`config.mk`:
```
export PLATFORM = ihp-sg13g2
export DESIGN_NAME = alu_scheduler_flat
export DESIGN_NICKNAME = d
export VERILOG_FILES = /design/src/rtl/nrisc_pkg.sv /design/src/rtl/alu_scheduler_if.sv /design/src/rtl/alu_rr_arbiter.sv /design/src/rtl/alu_scheduler.sv /design/src/flat_wrapper.sv
export SDC_FILE = /design/constraint.sdc
export NUM_CORES = 1
export LEC_CHECK = 0
export BUFFER_PORTS_ARGS = -buffer_cell sg13g2_buf_4
export CAP_MARGIN = 20
export CORE_MARGIN = 20
export CORE_UTILIZATION = 25
export DETAILED_ROUTE_END_ITERATION = 12
export PLACE_DENSITY = 0.52
export SLEW_MARGIN = 30
export SYNTH_ARGS = -nofsm -noshare
export SYNTH_HDL_FRONTEND = slang
export SYNTH_SLANG_ARGS = --single-unit
```
`constraint.sdc`:
```
create_clock -name clock -period 1 [get_ports clock]
set_input_delay 0.2 -clock clock [delete_from_list [all_inputs] [get_ports clock]]
set_output_delay 0.2 -clock clock [all_outputs]
set_load 0.02 [all_outputs]
```
`src/rtl/nrisc_pkg.sv`:
```
// Shared opcode constants, scheduler state encoding and opcode helper for the
// nrisc ALU scheduling slice.
package nrisc_pkg;

  localparam logic [2:0] OP_SUM = 3'b000;
  localparam logic [2:0] OP_SUB = 3'b001;
  localparam logic [2:0] OP_MUL = 3'b010;
  localparam logic [2:0] OP_NOP = 3'b011;
  localparam logic [2:0] OP_BEQ = 3'b110;
  localparam logic [2:0] OP_BNZ = 3'b111;

  typedef enum logic [1:0] {
    ST_IDLE    = 2'd0,
    ST_ISSUE   = 2'd1,
    ST_CAPTURE = 2'd2
  } sched_state_t;

  function automatic logic op_supported(input logic [2:0] op);
    case (op)
      OP_SUM, OP_SUB, OP_MUL, OP_BEQ, OP_BNZ: return 1'b1;
      default:                                return 1'b0;
    endcase
  endfunction

endpackage

```
`src/rtl/alu_scheduler_if.sv`:
```
// Requester and shared-ALU signal bundle for alu_scheduler.
// slave = scheduler side, master = requesters plus ALU side.
interface alu_scheduler_if;
  logic       req0, req1;
  logic [2:0] op0, op1;
  logic [7:0] a0, b0, a1, b1;
  logic [7:0] beq0, beq1;
  logic       gnt0, gnt1;
  logic       done0, done1;
  logic [7:0] result, jump;
  logic [2:0] alu_operation;
  logic [7:0] alu_data_0, alu_data_1, alu_r_beq;
  logic [7:0] alu_solution, alu_jump_data;

  modport slave (
    input  req0, req1, op0, op1, a0, b0, a1, b1, beq0, beq1,
    input  alu_solution, alu_jump_data,
    output gnt0, gnt1, done0, done1, result, jump,
    output alu_operation, alu_data_0, alu_data_1, alu_r_beq
  );

  modport master (
    output req0, req1, op0, op1, a0, b0, a1, b1, beq0, beq1,
    output alu_solution, alu_jump_data,
    input  gnt0, gnt1, done0, done1, result, jump,
    input  alu_operation, alu_data_0, alu_data_1, alu_r_beq
  );
endinterface

```
`src/rtl/alu_rr_arbiter.sv`:
```
// Two-way winner select. Round-robin on ties by default; with
// ALU_SCHED_FIXED_PRIO_EN defined requester 0 always wins and no pointer exists.
module alu_rr_arbiter (
`ifndef ALU_SCHED_FIXED_PRIO_EN
  input  logic       clock,
  input  logic       reset,
`endif
  input  logic       enable,
  input  logic [1:0] req,
  output logic [1:0] gnt
);

`ifdef ALU_SCHED_FIXED_PRIO_EN
  always_comb begin
    gnt = '0;
    if (enable) begin
      if (req[0])      gnt = 2'b01;
      else if (req[1]) gnt = 2'b10;
    end
  end
`else
  logic last_q;  // id of the requester granted most recently

  always_comb begin
    gnt = '0;
    if (enable) begin
      case (req)
        2'b01:   gnt = 2'b01;
        2'b10:   gnt = 2'b10;
        2'b11:   gnt = last_q ? 2'b01 : 2'b10;
        default: gnt = '0;
      endcase
    end
  end

  always_ff @(posedge clock) begin
    if (reset)       last_q <= 1'b1;
    else if (gnt[0]) last_q <= 1'b0;
    else if (gnt[1]) last_q <= 1'b1;
  end
`endif

endmodule

```
`src/rtl/alu_scheduler.sv`:
```
// Shares one registered ALU between two requesters: IDLE -> ISSUE -> CAPTURE.
// Define ALU_SCHED_FIXED_PRIO_EN for fixed priority (requester 0) arbitration.
module alu_scheduler
  import nrisc_pkg::*;
(
  input  logic          clock,
  input  logic          reset,
  alu_scheduler_if.slave bus
);

  sched_state_t state_q, state_d;
  logic [1:0]   arb_gnt;
  logic         arb_en;
  logic [2:0]   op_q;
  logic [7:0]   a_q, b_q, beq_q;
  logic         owner_q;

  // Grants only from IDLE and never in a reset cycle.
  assign arb_en = (state_q == ST_IDLE) && !reset;

  alu_rr_arbiter u_arb (
`ifndef ALU_SCHED_FIXED_PRIO_EN
    .clock  (clock),
    .reset  (reset),
`endif
    .enable (arb_en),
    .req    ({bus.req1, bus.req0}),
    .gnt    (arb_gnt)
  );

  always_ff @(posedge clock) begin
    if (reset) state_q <= ST_IDLE;
    else       state_q <= state_d;
  end

  always_comb begin
    state_d = state_q;
    case (state_q)
      ST_IDLE:    if (|arb_gnt) state_d = ST_ISSUE;
      ST_ISSUE:   state_d = ST_CAPTURE;
      ST_CAPTURE: state_d = ST_IDLE;
      default:    state_d = ST_IDLE;
    endcase
  end

  always_comb begin
    bus.gnt0          = arb_gnt[0];
    bus.gnt1          = arb_gnt[1];
    bus.alu_operation = OP_NOP;
    bus.alu_data_0    = '0;
    bus.alu_data_1    = '0;
    bus.alu_r_beq     = '0;
    if (state_q == ST_ISSUE) begin
      bus.alu_operation = op_q;
      bus.alu_data_0    = a_q;
      bus.alu_data_1    = b_q;
      bus.alu_r_beq     = beq_q;
    end
  end

  always_ff @(posedge clock) begin
    if (reset) begin
      op_q       <= OP_NOP;
      a_q        <= '0;
      b_q        <= '0;
      beq_q      <= '0;
      owner_q    <= 1'b0;
      bus.result <= '0;
      bus.jump   <= '0;
      bus.done0  <= 1'b0;
      bus.done1  <= 1'b0;
    end else begin
      bus.done0 <= 1'b0;
      bus.done1 <= 1'b0;
      if (|arb_gnt) begin
        owner_q <= arb_gnt[1];
        op_q    <= arb_gnt[1] ? bus.op1  : bus.op0;
        a_q     <= arb_gnt[1] ? bus.a1   : bus.a0;
        b_q     <= arb_gnt[1] ? bus.b1   : bus.b0;
        beq_q   <= arb_gnt[1] ? bus.beq1 : bus.beq0;
      end
      if (state_q == ST_CAPTURE) begin
        bus.result <= op_supported(op_q) ? bus.alu_solution : 8'h00;
        bus.jump   <= (op_q == OP_BNZ) ? bus.alu_jump_data : 8'h00;
        bus.done0  <= !owner_q;
        bus.done1  <= owner_q;
      end
    end
  end

endmodule

```
`src/flat_wrapper.sv`:
```
// flat-port wrapper written by rule: the top's interface ports become plain ports
module alu_scheduler_flat import nrisc_pkg::*;
  (clock, reset, bus_req0, bus_req1, bus_op0, bus_op1, bus_a0, bus_b0, bus_a1, bus_b1, bus_beq0, bus_beq1, bus_alu_solution, bus_alu_jump_data, bus_gnt0, bus_gnt1, bus_done0, bus_done1, bus_result, bus_jump, bus_alu_operation, bus_alu_data_0, bus_alu_data_1, bus_alu_r_beq);
  alu_scheduler_if bus_i ();
  input  logic clock;
  input  logic reset;
  input wire logic [$bits(bus_i.req0)-1:0] bus_req0;
  input wire logic [$bits(bus_i.req1)-1:0] bus_req1;
  input wire logic [$bits(bus_i.op0)-1:0] bus_op0;
  input wire logic [$bits(bus_i.op1)-1:0] bus_op1;
  input wire logic [$bits(bus_i.a0)-1:0] bus_a0;
  input wire logic [$bits(bus_i.b0)-1:0] bus_b0;
  input wire logic [$bits(bus_i.a1)-1:0] bus_a1;
  input wire logic [$bits(bus_i.b1)-1:0] bus_b1;
  input wire logic [$bits(bus_i.beq0)-1:0] bus_beq0;
  input wire logic [$bits(bus_i.beq1)-1:0] bus_beq1;
  input wire logic [$bits(bus_i.alu_solution)-1:0] bus_alu_solution;
  input wire logic [$bits(bus_i.alu_jump_data)-1:0] bus_alu_jump_data;
  output wire logic [$bits(bus_i.gnt0)-1:0] bus_gnt0;
  output wire logic [$bits(bus_i.gnt1)-1:0] bus_gnt1;
  output wire logic [$bits(bus_i.done0)-1:0] bus_done0;
  output wire logic [$bits(bus_i.done1)-1:0] bus_done1;
  output wire logic [$bits(bus_i.result)-1:0] bus_result;
  output wire logic [$bits(bus_i.jump)-1:0] bus_jump;
  output wire logic [$bits(bus_i.alu_operation)-1:0] bus_alu_operation;
  output wire logic [$bits(bus_i.alu_data_0)-1:0] bus_alu_data_0;
  output wire logic [$bits(bus_i.alu_data_1)-1:0] bus_alu_data_1;
  output wire logic [$bits(bus_i.alu_r_beq)-1:0] bus_alu_r_beq;
  assign bus_i.req0 = bus_req0;
  assign bus_i.req1 = bus_req1;
  assign bus_i.op0 = bus_op0;
  assign bus_i.op1 = bus_op1;
  assign bus_i.a0 = bus_a0;
  assign bus_i.b0 = bus_b0;
  assign bus_i.a1 = bus_a1;
  assign bus_i.b1 = bus_b1;
  assign bus_i.beq0 = bus_beq0;
  assign bus_i.beq1 = bus_beq1;
  assign bus_i.alu_solution = bus_alu_solution;
  assign bus_i.alu_jump_data = bus_alu_jump_data;
  assign bus_gnt0 = bus_i.gnt0;
  assign bus_gnt1 = bus_i.gnt1;
  assign bus_done0 = bus_i.done0;
  assign bus_done1 = bus_i.done1;
  assign bus_result = bus_i.result;
  assign bus_jump = bus_i.jump;
  assign bus_alu_operation = bus_i.alu_operation;
  assign bus_alu_data_0 = bus_i.alu_data_0;
  assign bus_alu_data_1 = bus_i.alu_data_1;
  assign bus_alu_r_beq = bus_i.alu_r_beq;
  alu_scheduler u_core (.clock(clock), .reset(reset), .bus(bus_i));
endmodule
```
==> results of run 1 <==
power by group through the flow:
stage	sequential [mW]	combinational, mW	clock (mW)
floorplan	2.86	0.267	0
global placement	2.87	0.650	0
detailed placement	2.87	0.648	0
CTS	2.83	0.796	0.863
global route	2.84	0.902	0.931
finish	2.84	0.835	0.815
state kept, by name, summed over array words and instances, names as in the netlist, 2 cells and up:
register	count
u_core.a_q	8
u_core.bus.result	8
u_core.state_q	2
u_core.beq_q	8
u_core.bus.jump	8
u_core.op_q	3
u_core.b_q	8
logic make-up (layout without fill, tap and decap cells):
group | Yosys count | after routing | share of synthesized area, %
buffers and inverters | 31 | 205 | 6.24
flip-flops | 49 | 49 | 55.8
other | 1 | 49 | 0.169
AND/OR/NAND/NOR | 84 | 84 | 16.6
AO/OA/AOI/OAI | 97 | 97 | 21.2
area by class of cell:
type / count / area, µm² / share of cell area (%)
tie: 49 / 356 / 4.64
clock inverter: 7 / 38.1 / 0.497
inverter: 11 / 102 / 1.33
timing repair buffer: 178 / 2940 / 38.3
multi-input combinational: 181 / 1700 / 22.1
sequential: 49 / 2400 / 31.4
clock buffer: 9 / 131 / 1.70
metrics by stage:
step	TNS (ps)	hold WS [ps]
floorplan	0	249
global placement	-900	259
detailed placement	-1080	267
CTS	-5640	115
global route	-8500	100
finish	-4650	124
cell usage in the layout, fill, tap and decap left out, types with 2 or more instances in the layout:
cell type / Yosys / layout
a21oi_1: 53 / 46
a21oi_2: 0 / 7
a22oi_1: 18 / 18
and2_1: 26 / 20
and2_2: 0 / 6
buf_1: 13 / 25
buf_16: 0 / 8
buf_2: 3 / 10
buf_4: 2 / 106
buf_8: 2 / 38
dfrbpq_1: 49 / 47
dfrbpq_2: 0 / 2
inv_1: 9 / 16
nand2_1: 29 / 29
nand2b_1: 6 / 6
nor2_1: 13 / 10
nor2_2: 0 / 3
nor2b_2: 0 / 2
o21ai_1: 26 / 26
tiehi: 1 / 49
how the worst max path moves through the flow:
stage	to	cells past startpoint	from
after floorplan	bus_alu_data_1[6]	4	u_core.state_q[0]$_SDFFE_PP0P_
after global placement	u_core.b_q[3]$_SDFFE_PP0P_	8	reset
after detailed placement	u_core.b_q[3]$_SDFFE_PP0P_	8	reset
after CTS	bus_alu_data_1[1]	5	u_core.state_q[0]$_SDFFE_PP0P_
after global routing	bus_alu_data_0[0]	5	u_core.state_q[0]$_SDFFE_PP0P_
final	bus_alu_data_0[2]	5	u_core.state_q[0]$_SDFFE_PP0P_
metal layers:
metal | GRT usage [%] | share of wire [%]
Metal5 | 0 | 0
Metal4 | 0 | 0.93
Metal3 | 10.2 | 49
Metal2 | 13.3 | 50
worst reg2reg max path, stage by stage (launching register included):
cell and delay, ps:
dfrbpq_2 200, nor3_2 100, buf_1 100, buf_1 70, nand2b_1 80, buf_8 120
inv_16 50, buf_16 70, o21ai_1 60, a21oi_1 80
timing repair:
action | in CTS | in global routing
gates resized for setup | 59 | 22
setup buffers | 14 | 6
endpoints found under the setup margin | 55 | 66
pin swaps | 11 | 9
==> impl_metrics.ini, run 1 <==
[cells_and_area]
finish.utilization_pct = 45.5
fin_nets = 553
area_growth_pct = 78.1
fill_cells = 1017
stdcell_count = 484
antenna_cells = 0
stdcell_area_mm2 = 0.00767
final_layout_size_suffix_gt1_share_pct = 38.6

[pwr]
internal_power_mw = 3.64
report.power.total_mw = 4.49
switching_share_pct = 18.8
netSwitchingPower_mw = 0.843
p_leak_nw = 648
clock_power_share_pct = 18.2
pwr_density_cell_mw_per_mm2 = 585
max-vdd-ir-drop_uv = 11600
seqPwrFrac_pct = 63.2
pwr-share-comb_pct = 18.6

[timing]
max_fanout_violation_count = 0
hold_viol = 0
rsz0062_at_grt = true
fmaxAchievable_ghz = 0.864
final.setup_skew_ps = 6.43
worstMarginPinSlew_ps = 182
drv_slew = 0
final_critical_path_setup_slack_ps = -157
timing.final.crit_period_ps = 1160
slew_hr_pct = 92.7
timing.final.crit_share_pct = 116
setup_violations = 55

[grt]
first_global_vias = 2747
gr-usage-all-layers_pct = 5.79
total_overflow_reported_by_the_global_router = 0
grt_antenna_before_repair = 0
maximum_number_of_pins_on_one_net_before_global_route_repair = 9
grt_first_pass_wirelength_um = 18600

[synthesis]
post_synth_inst_count = 262
synthFlopType = dfrbpq_1
synthDistinctLibCells = 22
netlist_area_before_placement_mm2 = 0.00430
synth-seq-area-share_pct = 55.8
ys_top_cells_by_count = 53 x a21oi_1, 49 x dfrbpq_1, 29 x nand2_1, 26 x and2_1, 26 x o21ai_1
total_of_warnings_raised_by_yosys = 1
synth_top_cells_by_area = dfrbpq_1 56%, a21oi_1 11%, and2_1 5.5%, o21ai_1 5.5%, nand2_1 4.9%
synthDominantCellAreaShare_pct = 55.8
yosysMostFrequentCell = a21oi_1
cell_type_with_the_largest_total_area_after_synthesis = dfrbpq_1
yosys_register_bits = 49
synthesis.area_per_instance_um2 = 16.4

[placed_design]
port_buffers = 120
pre_cts_ws_ps = -62.7
dpl-instance-area_mm2 = 0.00675
place_congestion = 0.550
detailed_place_hpwl_um = 9900
place_inst = 456

[cts]
clk_latency_ps = 230
hold_buffers = 0
cts-buffers-inserted = 9
tritoncts = done
path_clk_slew_ps = 50
cts_max_path_buffers = 2
clockRootBuffer = buf_4
h-tree-depth = 3
clock_sink_count = 49

[floorplanning]
floorplan.die.width_um = 171
io-pin-count = 121
core.rowCount = 34
fp.coreArea_mm2 = 0.0168
initial_core_util_pct = 25.6
die_area_mm2 = 0.0293
floorplan.tapcells = 0
chipHeight_um = 171

[critical_path]
timing.reg2reg.setup_slack_ps = -50
timing.critical_path.arrival_ps = 960
cp.buffers_inverters = 3
rr_endpoint = u_core.a_q[4]$_SDFFE_PP0P_
worstSetupEndpointType = output port
worst_r2r_path_depth = 9
critPathMostFrequentCell = buf_8
crit_path_cell_trace = nor2b_2, buf_8, buf_8, and2_1, buf_8
timing.critical_path.required_ps = 800
criticalPathCategory = flop to output port
cpLargestDelayFamily = buffers and inverters
cp-start-kind = flop
worstReg2RegStart = u_core.state_q[0]$_SDFFE_PP0P_
path_max_fanout = 6
crit_path_max_incr_delay_ps = 200
worst_path_max_delay_cell = dfrbpq_2

[routing]
wirelength_metal2_um = 6190
metal4WireLength_um = 115
remaining_antenna_violation_count = 0
post_drt_via_cell_ratio = 4.96
drt_first_pass_iters = 4
wl_um = 12400
dr_wl_metal3_um = 6100
initialDrtViolationCount = 55
remaining_drc_errors = 0
routed_wire_length_per_instance_um = 25.6
vias = 2403

[run]
max_cap_violations = 0

[worst_hold_path]
worst_hold_path_type = input pin to flop
hold-path-cell-count = 3
hold_start = bus_a0[5]
hold-path-endpoint = u_core.a_q[5]$_SDFFE_PP0P_

[outcome]
run_status = complete, but fails checks
violated_checks = setup timing
Power figures use the tool's default switching activity.
==> run 2, diff against run 1 <==
--- a/config.mk
+++ b/config.mk
@@ -5,12 +5,15 @@
 export SDC_FILE = /design/constraint.sdc
 export NUM_CORES = 1
 export LEC_CHECK = 0
+export ABC_CLOCK_PERIOD_IN_PS = 1000
 export BUFFER_PORTS_ARGS = -buffer_cell sg13g2_buf_4
 export CAP_MARGIN = 20
 export CORE_MARGIN = 20
 export CORE_UTILIZATION = 25
 export DETAILED_ROUTE_END_ITERATION = 12
+export MAX_ROUTING_LAYER = Metal4
 export PLACE_DENSITY = 0.52
+export SKIP_LAST_GASP = 1
 export SLEW_MARGIN = 30
 export SYNTH_ARGS = -nofsm -noshare
 export SYNTH_HDL_FRONTEND = slang
==> run 2 against run 1 <==
Against the previous run:
- utilization shrank 0.086 points
- cell area decreased by 0.19%
- clock power decreased by 0.5%
- clock skew barely moved
- sequential share of layout area increased by 0.060 points
- the flow still finishes with violations (setup timing)
- sequential power hardly changed
- sequential cell count is the same
==> impl_metrics.ini, run 2 (same netlist as run 1, synthesis figures left out) <==
[outcome]
run_status = complete, but fails checks
violated_checks = setup timing

[floorplanning]
core.rowCount = 34
initial_core_util_pct = 25.6
io-pin-count = 121
die_area_mm2 = 0.0293
chipHeight_um = 171
fp.coreArea_mm2 = 0.0168
floorplan.tapcells = 0
floorplan.die.width_um = 171

[timing]
setup_violations = 56
worstMarginPinSlew_ps = 182
setup-tns-final_ps = -5500
rsz0062_at_grt = true
final.setup_skew_ps = 6.55
drv_slew = 0
timing.final.crit_share_pct = 116
max_fanout_violation_count = 0
slew_hr_pct = 92.8
fmaxAchievable_ghz = 0.861
final_critical_path_setup_slack_ps = -161
hold_viol = 0
whs_ps = 127
timing.final.crit_period_ps = 1160

[critical_path]
cp.buffers_inverters = 4
criticalPathCategory = flop to output port
crit_path_cell_trace = nor3_2, nand3_1, buf_4, inv_8, buf_16, buf_8
worst_path_max_delay_cell = dfrbpq_2
worstSetupEndpointType = output port
crit_path_max_incr_delay_ps = 210
path_max_fanout = 6
cpLargestDelayFamily = buffers and inverters
cp-start-kind = flop
timing.critical_path.arrival_ps = 960
timing.critical_path.required_ps = 800

[grt]
grt_antenna_before_repair = 0
first_global_vias = 2775
total_overflow_reported_by_the_global_router = 0
maximum_number_of_pins_on_one_net_before_global_route_repair = 9
grt_first_pass_wirelength_um = 18600
gr-usage-all-layers_pct = 8.02

[routing]
initialDrtViolationCount = 42
wl_um = 12400
post_drt_via_cell_ratio = 4.95
remaining_antenna_violation_count = 0
drt_first_pass_iters = 4
remaining_drc_errors = 0
routed_wire_length_per_instance_um = 25.6
vias = 2400

[cts]
h-tree-depth = 3
cts_max_path_buffers = 2
hold_buffers = 0
clk_latency_ps = 230
cts-buffers-inserted = 9
tritoncts = done
path_clk_slew_ps = 50
clockRootBuffer = buf_4
clock_sink_count = 49

[pwr]
pwr_density_cell_mw_per_mm2 = 585
report.power.total_mw = 4.48
p_leak_nw = 648
max-vdd-ir-drop_uv = 20300

[cells_and_area]
fill_cells = 1022
most-common-layout-cells = 106 x buf_4, 49 x tiehi, 48 x a21oi_1
layout.cells.most_common = buf_4
final_layout_size_suffix_gt1_share_pct = 37.9
area_growth_pct = 77.8
antenna_cells = 0
finish.utilization_pct = 45.4
fin_nets = 554

[worst_hold_path]
worst_hold_path_type = input pin to flop

[run]
max_cap_violations = 0

[placed_design]
port_buffers = 120
detailed_place_hpwl_um = 9900
pre_cts_ws_ps = -62.7
place_congestion = 0.686
-- run 2: changes by cell type in the layout (fill, tap and decap cells not counted), sizes merged --
cell  before  now
buf      187  188
-- run 2: worst reg2reg max path: cells and delay by family (launching register included) --
kind / cells / stage delay [ps]
DFF: 1 / 210
AOI/OAI and AO/OA: 2 / 140
and+or+nand+nor: 2 / 210
buffers and inverters: 5 / 410
-- run 2: layout make-up --
| class | instances | area [µm²] | share of cell area (%) |
|---|---|---|---|
| tie | 49 | 356 | 4.65 |
| sequential | 49 | 2400 | 31.4 |
| clock buffer | 9 | 131 | 1.71 |
| multi-input combinational | 181 | 1680 | 22.0 |
| timing repair buffer | 179 | 2940 | 38.4 |
| inverter | 11 | 102 | 1.33 |
| clock inverter | 7 | 38.1 | 0.498 |
-- run 2: final timing paths --
path | slack [ps] | to | startpoint | cells past startpoint
worst max-delay path | -160 | bus_gnt1 | u_core.state_q[1]$_SDFFE_PP0P_ | 6
worst min-delay path | 130 | u_core.a_q[5]$_SDFFE_PP0P_ | bus_a0[5] | 3
worst max register to register | -80 | u_core.a_q[4]$_SDFFE_PP0P_ | u_core.state_q[1]$_SDFFE_PP0P_ | 9
worst min register to register | 290 | u_core.bus.done0$_SDFF_PP0_ | u_core.owner_q$_SDFFE_PP0P_ | 1
-- run 2: through the flow --
stage	cells	cell area, µm²
after global routing	485	7650
after global placement	456	6750
final	485	7650
after floorplan	310	4650
after detailed placement	456	6750
after CTS	479	7470
-- run 2: layer usage --
metal	part of all wire, %	vias up	routed length (µm)	track usage [%]
Metal5	0	-	0	-
Metal4	1.2	0	152	0
Metal3	49	25	6090	10.2
Metal2	50	1047	6150	13.2
Metal1	-	1328	-	-
-- run 2: power breakdown --
part           switching, mW  internal, mW  total, mW
clock                  0.457         0.353      0.811
combinational          0.331         0.501      0.832
sequential            0.0490          2.79       2.84
-- run 2: timing repair --
item	4_1_cts	5_1_grt
gates resized for setup	56	22
pin swaps	10	12
setup buffers	14	7
gates cloned	0	0
endpoints found under the setup margin	55	66
==> run 3, diff against run 2 <==
--- a/config.mk
+++ b/config.mk
@@ -5,7 +5,7 @@
 export SDC_FILE = /design/constraint.sdc
 export NUM_CORES = 1
 export LEC_CHECK = 0
-export ABC_CLOCK_PERIOD_IN_PS = 1000
+export ABC_CLOCK_PERIOD_IN_PS = 1210
 export BUFFER_PORTS_ARGS = -buffer_cell sg13g2_buf_4
 export CAP_MARGIN = 20
 export CORE_MARGIN = 20
==> constraint.sdc (replaced) <==
create_clock -name clock -period 1.21 [get_ports clock]
set_input_delay 0.242 -clock clock [delete_from_list [all_inputs] [get_ports clock]]
set_output_delay 0.242 -clock clock [all_outputs]
set_load 0.02 [all_outputs]
==> run 3 against run 2 <==
Against the previous run:
- the flow now finishes without violations
- global-route usage shrank 0.28 points
- utilization shrank 3.0 points
- first-iteration DRC count grew 29%
- sequential share of layout area grew 2.3 points
- critical path depth shrank 1
- via count shrank 3.1%
- clock power shrank 19%
- worst hold slack gained 47 ps
- largest cell class unchanged
==> impl_metrics.ini, run 3 (same netlist as run 1, synthesis figures left out) <==
[outcome]
run_status = finished clean

[cts]
h-tree-depth = 3
clockRootBuffer = buf_4
cts-buffers-inserted = 9
tritoncts = done
cts_max_path_buffers = 2
clk_latency_ps = 230
path_clk_slew_ps = 50
clock_sink_count = 49

[cells_and_area]
area_growth_pct = 65.9
stdcell_count = 469
final_layout_size_suffix_gt1_share_pct = 34.1
fin_nets = 538
most-common-layout-cells = 111 x buf_4, 53 x a21oi_1, 49 x tiehi
layout.cells.most_common = buf_4
antenna_cells = 0
finish.utilization_pct = 42.4

[routing]
wirelength_metal2_um = 5810
metal4WireLength_um = 60
post_drt_via_cell_ratio = 4.96
remaining_antenna_violation_count = 0
initialDrtViolationCount = 54
wl_um = 11900
routed_wire_length_per_instance_um = 25.3
dr_wl_metal3_um = 5990
drt_first_pass_iters = 4
vias = 2325
remaining_drc_errors = 0

[pwr]
pwr_density_cell_mw_per_mm2 = 500
seqPwrFrac_pct = 65.6
pwr-share-comb_pct = 16.1
switching_share_pct = 18.1
p_leak_nw = 662
report.power.total_mw = 3.57
clock_power_share_pct = 18.3
max-vdd-ir-drop_uv = 5730
internal_power_mw = 2.92
netSwitchingPower_mw = 0.647

[floorplanning]
fp.coreArea_mm2 = 0.0168
floorplan.die.width_um = 171
floorplan.tapcells = 0
initial_core_util_pct = 25.6
chipHeight_um = 171
die_area_mm2 = 0.0293
io-pin-count = 121
core.rowCount = 34

[timing]
hold_viol = 0
timing.final.crit_period_ps = 1190
rsz0062_at_grt = true
setup_violations = 0
max_fanout_violation_count = 0
drv_slew = 0
final.setup_skew_ps = 3.38
worstMarginPinSlew_ps = 311
slew_hr_pct = 87.6
whs_ps = 175
timing.final.crit_share_pct = 98.3
fmaxAchievable_ghz = 0.840

[grt]
grt_first_pass_wirelength_um = 17900
maximum_number_of_pins_on_one_net_before_global_route_repair = 9
first_global_vias = 2643
gr-usage-all-layers_pct = 7.74
grt_antenna_before_repair = 0
total_overflow_reported_by_the_global_router = 0

[worst_hold_path]
worst_hold_path_type = input pin to flop

[placed_design]
place_inst = 448
port_buffers = 120
detailed_place_hpwl_um = 9830
place_congestion = 0.693

[run]
max_cap_violations = 0

[critical_path]
timing.critical_path.required_ps = 970
criticalPathCategory = flop to output port
path_max_fanout = 8
worstSetupEndpointType = output port
cp-start-kind = flop
timing.critical_path.arrival_ps = 950
## run 3: cell types whose count changed in the layout (fill, tap and decap cells not counted), moves of 2 or more
cell and change:
nor2_2 -2, buf_1 -5, buf_8 -10, nor2_1 +2, a21oi_2 -5, buf_4 +5
a21oi_1 +5, buf_16 -5, inv_4 +2, and2_2 -3, and2_1 +3
## run 3: per-layer routing
layer   vias to the layer above  track usage [%]  part of all wire (%)
Metal1                     1297                -                     -
Metal2                     1015             12.6                    49
Metal3                       13             9.90                    51
Metal4                        0                0                  0.51
Metal5                        -                -                     0
## run 3: path summary, 6_finish.rpt
kind                             endpoint  cells past startpoint  slack [ps]                      startpoint
max reg2reg  u_core.beq_q[6]$_SDFFE_PP0P_                      7         140  u_core.state_q[1]$_SDFFE_PP0P_
min            u_core.a_q[4]$_SDFFE_PP0P_                      3         170                       bus_a0[4]
min reg2reg   u_core.bus.done0$_SDFF_PP0_                      1         270     u_core.owner_q$_SDFFE_PP0P_
max                      bus_alu_r_beq[5]                      5          20  u_core.state_q[0]$_SDFFE_PP0P_
## run 3: repair_timing
item	4_1_cts	5_1_grt
setup endpoints to repair	26	27
setup buffers	4	1
pin swaps	1	1
gates resized for setup	17	22
hold buffers	0	0
## run 3: layout make-up
class / count / area [µm²]
Tie cell: 49 / 356
Clock buffer: 9 / 131
Sequential cell: 49 / 2400
Clock inverter: 7 / 38.1
Inverter: 11 / 70.8
Multi-Input combinational cell: 181 / 1640
Fill cell: 1064 / 9700
Timing Repair Buffer: 163 / 2500
## run 3: stage by stage
step	setup WS, ps	setup TNS, ps	area (µm²)
final	20.2	0	7140
after global routing	-79.2	-1310	7140
after CTS	-24.1	-138	6950
after detailed placement	43.4	0	6610
after global placement	34.9	0	6610
after floorplan	223	0	4650
## run 3: worst max-delay path: stages (launching register included)
cell and delay, ps:
dfrbpq_2 200, nor2b_2 130, buf_2 120, buf_8 80, and2_1 100, buf_8 80
## run 3: power groups by stage
stage          Combinational (mW)  Clock, mW  Sequential [mW]
6_report                    0.576      0.653             2.34
5_1_grt                     0.631      0.750             2.35
4_1_cts                     0.545      0.694             2.34
3_5_place_dp                0.511          0             2.37
3_3_place_gp                0.511          0             2.37
2_1_floorplan               0.221          0             2.36
